## src/rtl/prefetch_line_buffer_pkg.sv

```systemverilog
// rtl/prefetch_line_buffer_pkg.sv - default widths, line/entry types and tag helper for the prefetch line buffer
package prefetch_pkg;

    localparam int PFB_ADDR_WIDTH  = 32;
    localparam int PFB_LINE_WIDTH  = 256;
    localparam int PFB_OFFSET_BITS = 5;
    localparam int PFB_DEPTH       = 4;
    localparam int PFB_TAG_WIDTH   = PFB_ADDR_WIDTH - PFB_OFFSET_BITS;

    typedef logic [PFB_LINE_WIDTH-1:0] line_t;
    typedef logic [PFB_TAG_WIDTH-1:0]  tag_t;

    typedef struct packed {
        logic  valid;
        tag_t  tag;
        line_t data;
    } pfb_entry_t;

    function automatic tag_t line_tag(input logic [PFB_ADDR_WIDTH-1:0] addr);
        return addr[PFB_ADDR_WIDTH-1:PFB_OFFSET_BITS];
    endfunction

endpackage

```

## src/rtl/prefetch_line_buffer_if.sv

```systemverilog
// rtl/prefetch_line_buffer_if.sv - fill/lookup/invalidate/response bundle; PREFETCH_LINE_BUFFER_STATS_EN adds counters
interface prefetch_line_buffer_if
    import prefetch_pkg::*;
#(
    parameter int ADDR_WIDTH = PFB_ADDR_WIDTH,
    parameter int LINE_WIDTH = PFB_LINE_WIDTH,
    parameter int DEPTH      = PFB_DEPTH
);
    logic                      fill_valid;
    logic [ADDR_WIDTH-1:0]     fill_addr;
    logic [LINE_WIDTH-1:0]     fill_data;
    logic                      lookup_valid;
    logic [ADDR_WIDTH-1:0]     lookup_addr;
    logic                      lookup_consume;
    logic                      inv_valid;
    logic [ADDR_WIDTH-1:0]     inv_addr;
    logic                      resp_valid;
    logic                      resp_hit;
    logic [LINE_WIDTH-1:0]     resp_data;
    logic [$clog2(DEPTH):0]    count;
    logic                      full;
`ifdef PREFETCH_LINE_BUFFER_STATS_EN
    logic [31:0]               stat_hits;
    logic [31:0]               stat_misses;
    logic [31:0]               stat_evictions;
`endif

    modport master (
        output fill_valid, fill_addr, fill_data,
        output lookup_valid, lookup_addr, lookup_consume,
        output inv_valid, inv_addr,
`ifdef PREFETCH_LINE_BUFFER_STATS_EN
        input  stat_hits, stat_misses, stat_evictions,
`endif
        input  resp_valid, resp_hit, resp_data, count, full
    );

    modport slave (
        input  fill_valid, fill_addr, fill_data,
        input  lookup_valid, lookup_addr, lookup_consume,
        input  inv_valid, inv_addr,
`ifdef PREFETCH_LINE_BUFFER_STATS_EN
        output stat_hits, stat_misses, stat_evictions,
`endif
        output resp_valid, resp_hit, resp_data, count, full
    );

endinterface

```

## src/rtl/prefetch_line_buffer_entry.sv

```systemverilog
// rtl/prefetch_line_buffer_entry.sv - pfb_entry: one tagged line register with set/clear and lookup match
module pfb_entry
    import prefetch_pkg::*;
#(
    parameter int TAG_W  = PFB_TAG_WIDTH,
    parameter int LINE_W = PFB_LINE_WIDTH
) (
    input  logic              clk,
    input  logic              rst,
    input  logic              set,
    input  logic              clr,
    input  logic [TAG_W-1:0]  set_tag,
    input  logic [LINE_W-1:0] set_data,
    input  logic [TAG_W-1:0]  cmp_tag,
    output logic              valid,
    output logic [TAG_W-1:0]  tag,
    output logic [LINE_W-1:0] data,
    output logic              match
);

    // set beats clr so a same-edge fill survives a consume of the old copy
    always_ff @(posedge clk or posedge rst) begin
        if (rst) begin
            valid <= 1'b0;
            tag   <= '0;
            data  <= '0;
        end else if (set) begin
            valid <= 1'b1;
            tag   <= set_tag;
            data  <= set_data;
        end else if (clr) begin
            valid <= 1'b0;
        end
    end

    assign match = valid && (tag == cmp_tag);

endmodule

```

## src/rtl/prefetch_line_buffer.sv

```systemverilog
// rtl/prefetch_line_buffer.sv - multi-entry prefetch line buffer; PREFETCH_LINE_BUFFER_STATS_EN adds hit/miss/eviction counters
module prefetch_line_buffer
    import prefetch_pkg::*;
#(
    parameter int ADDR_WIDTH  = PFB_ADDR_WIDTH,
    parameter int LINE_WIDTH  = PFB_LINE_WIDTH,
    parameter int OFFSET_BITS = PFB_OFFSET_BITS,
    parameter int DEPTH       = PFB_DEPTH
) (
    input  logic                   clk,
    input  logic                   rst,
    prefetch_line_buffer_if.slave  bus
);

    localparam int TAG_W = ADDR_WIDTH - OFFSET_BITS;
    localparam int IW    = $clog2(DEPTH);
    localparam int CW    = IW + 1;

    logic [TAG_W-1:0]      fill_tag, lk_tag, inv_tag;
    logic [DEPTH-1:0]      ent_valid, ent_set, ent_clr, lk_hit, fill_same, inv_hit, next_valid;
    logic [TAG_W-1:0]      ent_tag  [DEPTH];
    logic [LINE_WIDTH-1:0] ent_data [DEPTH];
    logic [LINE_WIDTH-1:0] hit_data;
    logic [IW-1:0]         victim, free_idx, same_idx, place_idx;
    logic [CW-1:0]         next_count;
    logic                  do_fill, evict;
    logic                  unused_offsets;

    assign fill_tag = bus.fill_addr[ADDR_WIDTH-1:OFFSET_BITS];
    assign lk_tag   = bus.lookup_addr[ADDR_WIDTH-1:OFFSET_BITS];
    assign inv_tag  = bus.inv_addr[ADDR_WIDTH-1:OFFSET_BITS];
    assign unused_offsets = ^{bus.fill_addr[OFFSET_BITS-1:0], bus.lookup_addr[OFFSET_BITS-1:0],
                              bus.inv_addr[OFFSET_BITS-1:0]};

    for (genvar g = 0; g < DEPTH; g++) begin : g_entry
        pfb_entry #(.TAG_W(TAG_W), .LINE_W(LINE_WIDTH)) u_entry (
            .clk      (clk),
            .rst      (rst),
            .set      (ent_set[g]),
            .clr      (ent_clr[g]),
            .set_tag  (fill_tag),
            .set_data (bus.fill_data),
            .cmp_tag  (lk_tag),
            .valid    (ent_valid[g]),
            .tag      (ent_tag[g]),
            .data     (ent_data[g]),
            .match    (lk_hit[g])
        );
    end

    always_comb begin
        fill_same = '0;
        inv_hit   = '0;
        hit_data  = '0;
        free_idx  = '0;
        same_idx  = '0;
        for (int i = 0; i < DEPTH; i++) begin
            fill_same[i] = ent_valid[i] && (ent_tag[i] == fill_tag);
            inv_hit[i]   = bus.inv_valid && ent_valid[i] && (ent_tag[i] == inv_tag);
            hit_data     = hit_data | (ent_data[i] & {LINE_WIDTH{lk_hit[i]}});
            if (fill_same[i]) same_idx = IW'(i);
        end
        for (int i = DEPTH - 1; i >= 0; i--) begin
            if (!ent_valid[i]) free_idx = IW'(i);
        end
    end

    // A store to the line being filled makes the fill data stale, so it is dropped
    assign do_fill   = bus.fill_valid && !(bus.inv_valid && (inv_tag == fill_tag));
    assign evict     = do_fill && (fill_same == '0) && (&ent_valid);
    assign place_idx = (fill_same != '0) ? same_idx : ((&ent_valid) ? victim : free_idx);

    always_comb begin
        ent_set    = '0;
        ent_clr    = '0;
        next_count = '0;
        for (int i = 0; i < DEPTH; i++) begin
            ent_set[i] = do_fill && (place_idx == IW'(i));
            ent_clr[i] = inv_hit[i] || (bus.lookup_valid && bus.lookup_consume && lk_hit[i]);
        end
        next_valid = ent_set | (ent_valid & ~ent_clr);
        for (int i = 0; i < DEPTH; i++) begin
            next_count = next_count + CW'(next_valid[i]);
        end
    end

    always_ff @(posedge clk or posedge rst) begin
        if (rst) begin
            victim         <= '0;
            bus.resp_valid <= 1'b0;
            bus.resp_hit   <= 1'b0;
            bus.resp_data  <= '0;
            bus.count      <= '0;
            bus.full       <= 1'b0;
        end else begin
            bus.resp_valid <= bus.lookup_valid;
            if (bus.lookup_valid) begin
                bus.resp_hit  <= |lk_hit;
                bus.resp_data <= hit_data;
            end
            if (evict) victim <= victim + IW'(1);
            bus.count <= next_count;
            bus.full  <= (next_count == CW'(DEPTH));
        end
    end

`ifdef PREFETCH_LINE_BUFFER_STATS_EN
    always_ff @(posedge clk or posedge rst) begin
        if (rst) begin
            bus.stat_hits      <= '0;
            bus.stat_misses    <= '0;
            bus.stat_evictions <= '0;
        end else begin
            if (bus.lookup_valid && (|lk_hit) && (bus.stat_hits != '1))
                bus.stat_hits <= bus.stat_hits + 32'd1;
            if (bus.lookup_valid && !(|lk_hit) && (bus.stat_misses != '1))
                bus.stat_misses <= bus.stat_misses + 32'd1;
            if (evict && (bus.stat_evictions != '1))
                bus.stat_evictions <= bus.stat_evictions + 32'd1;
        end
    end
`endif

endmodule
```

## src/flat_wrapper.sv

```systemverilog
// flat-port wrapper written by rule: the top's interface ports become plain ports
module prefetch_line_buffer_flat import prefetch_pkg::*;
#(
    parameter int ADDR_WIDTH  = PFB_ADDR_WIDTH,
    parameter int LINE_WIDTH  = PFB_LINE_WIDTH,
    parameter int OFFSET_BITS = PFB_OFFSET_BITS,
    parameter int DEPTH       = PFB_DEPTH
)
  (clk, rst, bus_fill_valid, bus_fill_addr, bus_fill_data, bus_lookup_valid, bus_lookup_addr, bus_lookup_consume, bus_inv_valid, bus_inv_addr, bus_resp_valid, bus_resp_hit, bus_resp_data, bus_count, bus_full);
  prefetch_line_buffer_if #(.ADDR_WIDTH(ADDR_WIDTH), .LINE_WIDTH(LINE_WIDTH), .DEPTH(DEPTH)) bus_i ();
  input  logic clk;
  input  logic rst;
  input wire logic [$bits(bus_i.fill_valid)-1:0] bus_fill_valid;
  input wire logic [$bits(bus_i.fill_addr)-1:0] bus_fill_addr;
  input wire logic [$bits(bus_i.fill_data)-1:0] bus_fill_data;
  input wire logic [$bits(bus_i.lookup_valid)-1:0] bus_lookup_valid;
  input wire logic [$bits(bus_i.lookup_addr)-1:0] bus_lookup_addr;
  input wire logic [$bits(bus_i.lookup_consume)-1:0] bus_lookup_consume;
  input wire logic [$bits(bus_i.inv_valid)-1:0] bus_inv_valid;
  input wire logic [$bits(bus_i.inv_addr)-1:0] bus_inv_addr;
  output wire logic [$bits(bus_i.resp_valid)-1:0] bus_resp_valid;
  output wire logic [$bits(bus_i.resp_hit)-1:0] bus_resp_hit;
  output wire logic [$bits(bus_i.resp_data)-1:0] bus_resp_data;
  output wire logic [$bits(bus_i.count)-1:0] bus_count;
  output wire logic [$bits(bus_i.full)-1:0] bus_full;
  assign bus_i.fill_valid = bus_fill_valid;
  assign bus_i.fill_addr = bus_fill_addr;
  assign bus_i.fill_data = bus_fill_data;
  assign bus_i.lookup_valid = bus_lookup_valid;
  assign bus_i.lookup_addr = bus_lookup_addr;
  assign bus_i.lookup_consume = bus_lookup_consume;
  assign bus_i.inv_valid = bus_inv_valid;
  assign bus_i.inv_addr = bus_inv_addr;
  assign bus_resp_valid = bus_i.resp_valid;
  assign bus_resp_hit = bus_i.resp_hit;
  assign bus_resp_data = bus_i.resp_data;
  assign bus_count = bus_i.count;
  assign bus_full = bus_i.full;
  prefetch_line_buffer #(.ADDR_WIDTH(ADDR_WIDTH), .LINE_WIDTH(LINE_WIDTH), .OFFSET_BITS(OFFSET_BITS), .DEPTH(DEPTH)) u_core (.clk(clk), .rst(rst), .bus(bus_i));
endmodule
```

## config.mk

```make
export PLATFORM = ihp-sg13g2
export DESIGN_NAME = prefetch_line_buffer_flat
export DESIGN_NICKNAME = d
export VERILOG_FILES = /design/src/rtl/prefetch_line_buffer_pkg.sv /design/src/rtl/prefetch_line_buffer_if.sv /design/src/rtl/prefetch_line_buffer_entry.sv /design/src/rtl/prefetch_line_buffer.sv /design/src/flat_wrapper.sv
export SDC_FILE = /design/constraint.sdc
export NUM_CORES = 2
export LEC_CHECK = 0
export ABC_AREA = 1
export BUFFER_PORTS_ARGS = -buffer_cell sg13g2_buf_2
export CAP_MARGIN = 5
export CORE_UTILIZATION = 53
export DETAILED_ROUTE_END_ITERATION = 6
export PLACE_DENSITY = 0.86
export SLEW_MARGIN = 40
export SYNTH_ARGS = -nofsm -noshare
export SYNTH_HDL_FRONTEND = slang
export SYNTH_SLANG_ARGS = --single-unit
```

## constraint.sdc

```tcl
create_clock -name clk -period 24.6 [get_ports clk]
set_clock_uncertainty 0.2 [all_clocks]
set_input_delay 1.23 -clock clk [delete_from_list [all_inputs] [get_ports clk]]
set_output_delay 1.23 -clock clk [all_outputs]
set_load 0.02 [all_outputs]
```

Yosys cells after proc, flatten, opt, wreduce, memory -nomap -nowiden
Cells that the tools add are included.
{"block": "op_classes", "add_sub_neg": 4, "eq_ne": 17, "muxes": 17, "bitwise": 10, "reduce_logical": 43}
{"operator": "AND 256 bit", "n": 4}
{"operator": "OR 256 bit", "n": 3}
{"operator": "equality test 27 bit", "n": 13}
{"operator": "logical AND 1 bit", "n": 29}
{"operator": "two-way mux 2 bit", "n": 8}
{"operator": "two-way mux 1 bit", "n": 9}
{"operator": "nonzero test 2 bit", "n": 4}
{"operator": "adder 3 x 1 -> 3 bit", "n": 2}
{"operator": "AND 4 bit", "n": 1}
{"operator": "equality test 2 bit (second input constant)", "n": 2}
{"operator": "logical NOT 4 bit", "n": 1}
{"operator": "logical OR 1 bit", "n": 4}
{"operator": "NOT 4 bit", "n": 1}
{"operator": "OR 4 bit", "n": 1}
{"operator": "AND reduction 4 bit", "n": 1}
{"operator": "nonzero test 4 bit", "n": 1}
{"operator": "OR reduction 4 bit", "n": 1}
{"operator": "equality test 3 bit (second input constant)", "n": 1}
{"operator": "adder 1 x 1 -> 2 bit", "n": 1}
{"operator": "adder 2 x 1 -> 2 bit (second input constant)", "n": 1}
{"operator": "equality test 2 x 1 -> 1 bit (second input constant)", "n": 1}
{"operator": "logical NOT 2 bit", "n": 1}
{"operator": "logical NOT 1 bit", "n": 1}
{"block": "word_totals", "regBits": 1400, "word_cells": 109}

Logic depth before layout (Yosys ltp)
{"block": "logic_depth", "word_depth": 13, "depth_mapped": 22, "ltp_nobuf": 21}

Modules after synthesis
From an unflattened synthesis, not the netlist that was laid out.
{"block": "hier_totals", "cells_unflattened": 5951, "area_unflattened_um2": 123859.1}
{"module": "pfb_entry", "n_inst": 4, "cells_per_inst": 739, "area_per_inst_um2": 21627.6, "seq_area_each_um2": 13912.8}
{"module": "prefetch_line_buffer", "n_inst": 1, "cells_per_inst": 2995, "area_per_inst_um2": 37348.5, "seq_area_each_um2": 12884.1}

Worst setup path before layout
OpenSTA, ideal clock, no wires.
{"block": "synth_path", "path_type": "input-to-reg", "startpoint": "in bus_lookup_addr[31]", "endpoint": "reg, netlist name u_core.bus.resp_data[106]", "setup_ns": 0.128, "arrival_ns": 2.467, "required_ns": 24.272, "setup_slack_ns": 21.806, "path_stages": 14, "cell_sequence": "buf_1 nor2b_1 nor4_1 nand4_1 nor4_1 nand2_1 buf_4 inv_1 buf_4 buf_4 buf_2 a22oi_1 and2_1 a22oi_1"}
{"block": "synth_between", "elab_chain_len": 6, "elab_cells_between_ends": 15, "classes_between": "4 x eq/ne; 7 x bitwise; 4 x reduce/logical"}
{"element": "start, declared", "line_no": "flat_wrapper.sv:17", "source": "input wire logic [$bits(bus_i.lookup_addr)-1:0] bus_lookup_addr;"}
{"element": "equality test 27 bit", "line_no": "prefetch_line_buffer_entry.sv:36", "source": "assign match = valid && (tag == cmp_tag);"}
{"element": "logical AND 1 bit", "line_no": "prefetch_line_buffer_entry.sv:36"}
{"element": "AND 256 bit", "line_no": "prefetch_line_buffer.sv:60", "source": "hit_data = hit_data | (ent_data[i] & {LINE_WIDTH{lk_hit[i]}});"}
{"element": "OR 256 bit (2 in series)", "line_no": "prefetch_line_buffer.sv:60"}
{"element": "OR 256 bit (*)", "line_no": "prefetch_line_buffer.sv:60"}
Mark *: on every way between the ends. The rest lies on a longest branch, timed or not.
A chain may end at the register's enable or synchronous reset.

Final worst setup path
{"block": "layout_path", "startpoint": "in bus_fill_addr[7]", "endpoint": "reg u_core.g_entry[3].u_entry.data[45]"}
{"block": "layout_between", "elab_chain_len": 8, "elab_cells_between_ends": 19, "classes_between": "6 x eq/ne; 4 x mux; 9 x reduce/logical"}
{"element": "start, declared", "line_no": "flat_wrapper.sv:14", "source": "input wire logic [$bits(bus_i.fill_addr)-1:0] bus_fill_addr;"}
{"element": "equality test 27 bit", "line_no": "prefetch_line_buffer.sv:58", "source": "fill_same[i] = ent_valid[i] && (ent_tag[i] == fill_tag);"}
{"element": "logical AND 1 bit", "line_no": "prefetch_line_buffer.sv:58"}
{"element": "two-way mux 1 bit", "line_no": "prefetch_line_buffer.sv:61", "source": "if (fill_same[i]) same_idx = IW'(i);"}
{"element": "two-way mux 2 bit (2 in series)", "line_no": "prefetch_line_buffer.sv:61"}
{"element": "two-way mux 2 bit", "line_no": "prefetch_line_buffer.sv:71", "source": "assign place_idx = (fill_same != '0) ? same_idx : ((&ent_valid) ? victim : free_idx);"}
{"element": "equality test 2 bit", "line_no": "prefetch_line_buffer.sv:78", "source": "ent_set[i] = do_fill && (place_idx == IW'(i));"}
{"element": "logical AND 1 bit (*)", "line_no": "prefetch_line_buffer.sv:78"}
{"element": "end signal, assigned", "line_no": "prefetch_line_buffer_entry.sv:30", "source": "data <= set_data;"}
{"element": "end, declared", "line_no": "prefetch_line_buffer_entry.sv:17", "source": "output logic [LINE_W-1:0] data,"}
Marks and branches as above.

==> results.toml <==
[run_status]
outcome = "finished with violations"
violations = "DRC, fanout limit"

[finish]
regArea_um2 = 68540
fin_nets = 8818
n_antenna_cell = 0
syn_to_final_growth_pct = 12.82
fillers = 10650
multi_input_area_um2 = 39950
drive_gt1_share_pct = 11.52

[die]
core_um2 = 224800
die_h_um = 511.3
fp.dieArea_um2 = 261400
num_tap_cells = 0
pin_count = 620
dieWidth_um = 511.3
rows = 125
start_util_pct = 53.49

[clock_network]
clk_latency_ps = 510
htreeDepth = 5
cts_tree = "built"
cts_buffers = 224
clkSlewWorstSetupHoldPaths_ps = 30
clockBufferDepth = 4
cts_resized = 0
cts_root_buffer = "buf_16"
cts_sinks = 1399
cts_setup_buffers = 0
ctsHoldBuffers = 0

[drt]
drtIter0Drc = 5689
ant_nets = 0
vias_per_cell = 7.105
via_count = 60200
post_drt_wl_per_cell_um = 34.94
drc = 40
drt-total-wl_mm = 296.0
firstDrtPassIters = 7

[power_and_ir_drop]
ir_drop_mv = 1.611
powerDensity_nw_per_um2 = 58.91
leakage_nw = 6644
finalPower_mw = 7.991

[synthesis]
synthCells = 7392
synthTopCellsByArea = "dfrbpq_1, nand2_1, o21ai_1, a22oi_1, inv_1"
synth.distinct_cells = 31
synth_top_cell_by_area = "dfrbpq_1"
synth-seq-area-share_pct = 57.01
synth_area_um2 = 120200
synth_flop_cell = "dfrbpq_1"
yosysWarnings = 1
synthesis.nets = 7750
synth_seq_cells = 1399
syn_area_per_cell_um2 = 16.27
synth_top_area_share_pct = 57.01

[grt]
grt_pass1_wl_mm = 438.7
grt_max_degree = 17
grt_pass1_vias = 57230
antenna_found_initial = 1
grtUsageTotal_pct = 14.03
grt_overflow = 0

[placed_design]
dp_hpwl_mm = 220.4
port_buffers = 604
gp_congestion = 0.7047

[timing]
finalSetupViolations = 0
slew_violations = 0
period_minus_slack_ps = 5119
drv_fanout = 1
fmax_ghz = 0.1953
post-route-period-util_pct = 20.81
tns_ps = 0
relSlewSlack_pct = 69.83
hold_viol_final = 0
tightest_slew_ps = 756.4
rsz0062_at_grt = "false"

[hold_path]
hold_path_class = "register to register"

[critical_path]
critical_path_arrival_ps = 5210
r2r_slack_ps = 20470
worstSetupStartpoint = "bus_fill_addr[7]"
max_stage_delay_ps = 370
reg2reg_depth = 24
rr_startpoint = "u_core.g_entry[0].u_entry.tag[26]$_DFFE_PP0P_"
cp-endpoint = "u_core.g_entry[3].u_entry.data[45]$_DFFE_PP0P_"
cp-end-kind = "register"
crit_top_cell = "buf_1"
crit_slowest_cell = "buf_1"
path_class = "input port to register"
start_kind = "input port"
cp_max_fo = 8
required_ps = 24690
timing.rr.end = "u_core.g_entry[3].u_entry.data[45]$_DFFE_PP0P_"
crit_chain = "buf_2, buf_1, inv_1, a22oi_1, nand4_1, nor2_1, nand2_1, nor2_1, nor2b_1, nand3_1, buf_1, buf_1, buf_1, buf_1, buf_1, buf_1, buf_1, buf_1, buf_1, buf_1, nand2_1, o21ai_1"

[run]
max_cap_viol_count = 0
-- sequential cells by signal (all words and copies together), names as in the netlist --
register	flops
u_core.bus.count	3
u_core.bus.resp_data	256
u_core.bus.resp_hit	1
u_core.bus.resp_valid	1
u_core.g_entry.u_entry.data	1024
u_core.g_entry.u_entry.tag	108
u_core.g_entry.u_entry.valid	4
u_core.victim	2
-- final cells by class --
type	count	share of cell area, %
inverter	790	3.408
timing repair buffer	1461	8.625
clock inverter	1	0.004013
sequential	1399	50.52
clock buffer	239	7.992
multi-input combinational	4584	29.45
-- worst min path at each step --
stage                                                    start                                              end  slack [ps]  depth (start not counted)
3_3_place_gp   u_core.g_entry[3].u_entry.data[238]$_DFFE_PP0P_  u_core.g_entry[3].u_entry.data[238]$_DFFE_PP0P_          80                          2
6_report        u_core.g_entry[1].u_entry.data[87]$_DFFE_PP0P_             u_core.bus.resp_data[87]$_DFFE_PP0P_          80                          2
4_1_cts         u_core.g_entry[3].u_entry.data[94]$_DFFE_PP0P_   u_core.g_entry[3].u_entry.data[94]$_DFFE_PP0P_          90                          2
3_5_place_dp    u_core.g_entry[3].u_entry.data[94]$_DFFE_PP0P_   u_core.g_entry[3].u_entry.data[94]$_DFFE_PP0P_          80                          2
5_1_grt         u_core.g_entry[1].u_entry.data[87]$_DFFE_PP0P_             u_core.bus.resp_data[87]$_DFFE_PP0P_          70                          2
2_1_floorplan  u_core.g_entry[2].u_entry.data[102]$_DFFE_PP0P_  u_core.g_entry[2].u_entry.data[102]$_DFFE_PP0P_          70                          2
-- cell usage in the layout, fill, tap and decap left out, drive strengths merged, types with 5 or more instances in the layout --
master,netlist,routed
nor2b,60,60
o21ai,1184,1184
nand2,1684,1684
nand3b,5,5
nand2b,6,6
buf,619,1700
nand3,37,37
and2,220,220
dfrbpq,1399,1399
nor4,32,32
a22oi,569,569
nor3,61,61
xor2,38,38
nand4,51,51
xnor2,61,61
inv,790,791
nor2,304,304
a21oi,268,268
-- metal layers --
metal   track usage (%)  wire length, um  vias to the layer above
Metal1                -                -                    27450
Metal2            34.34           139700                    28480
Metal3            20.59           119900                     3782
Metal4            2.462            32490                      486
Metal5           0.2185             3949                        -
-- cells in the mapped netlist (18+ instances only) --
cell type  count
nand4_1       51
buf_8         60
inv_4         18
nor4_1        32
nor3_1        60
inv_2         46
nor2_2        26
inv_1        715
a21oi_1      268
nand3_1       37
xnor2_1       61
nand2_2       28
nor2b_1       58
nor2_1       278
and2_1       220
xor2_1        38
buf_2        329
nand2_1     1656
buf_4        146
dfrbpq_1    1399
a22oi_1      569
buf_1         84
o21ai_1     1184
-- report_power, final --
| part | switching (mW) | internal (mW) |
|---|---|---|
| registers | 0.389 | 4.27 |
| logic | 0.774 | 0.440 |
| clock network | 0.696 | 1.41 |
-- metrics by stage --
| stage | instance area, um^2 | hold WS [ps] | util, % | cells | setup slack, ps |
|---|---|---|---|---|---|
| detailed placement | 124800 | 78.99 | 55.53 | 8234 | 19300 |
| global route | 135700 | 69.51 | 60.35 | 8474 | 19350 |
| CTS | 135700 | 86.47 | 60.35 | 8474 | 19740 |
| global placement | 124800 | 75.83 | 55.53 | 8234 | 19350 |
| finish | 135700 | 77.09 | 60.35 | 8474 | 19480 |
| floorplan | 120200 | 65.76 | - | 7392 | 11240 |
-- logic make-up after synthesis --
family	synth area share (%)
xor gates and xnor gates	1.195
buffers and inverters	9.775
and+or+nand+nor	15.90
DFF	57.01
AOI/OAI and AO/OA	16.12
-- critical path, delay by kind of cell --
family                 cells  cell delay (ps)
AND/OR/NAND/NOR            7              970
buffers and inverters     13             2750
AO/OA/AOI/OAI              2              190
(Power assumes the default switching activity.)
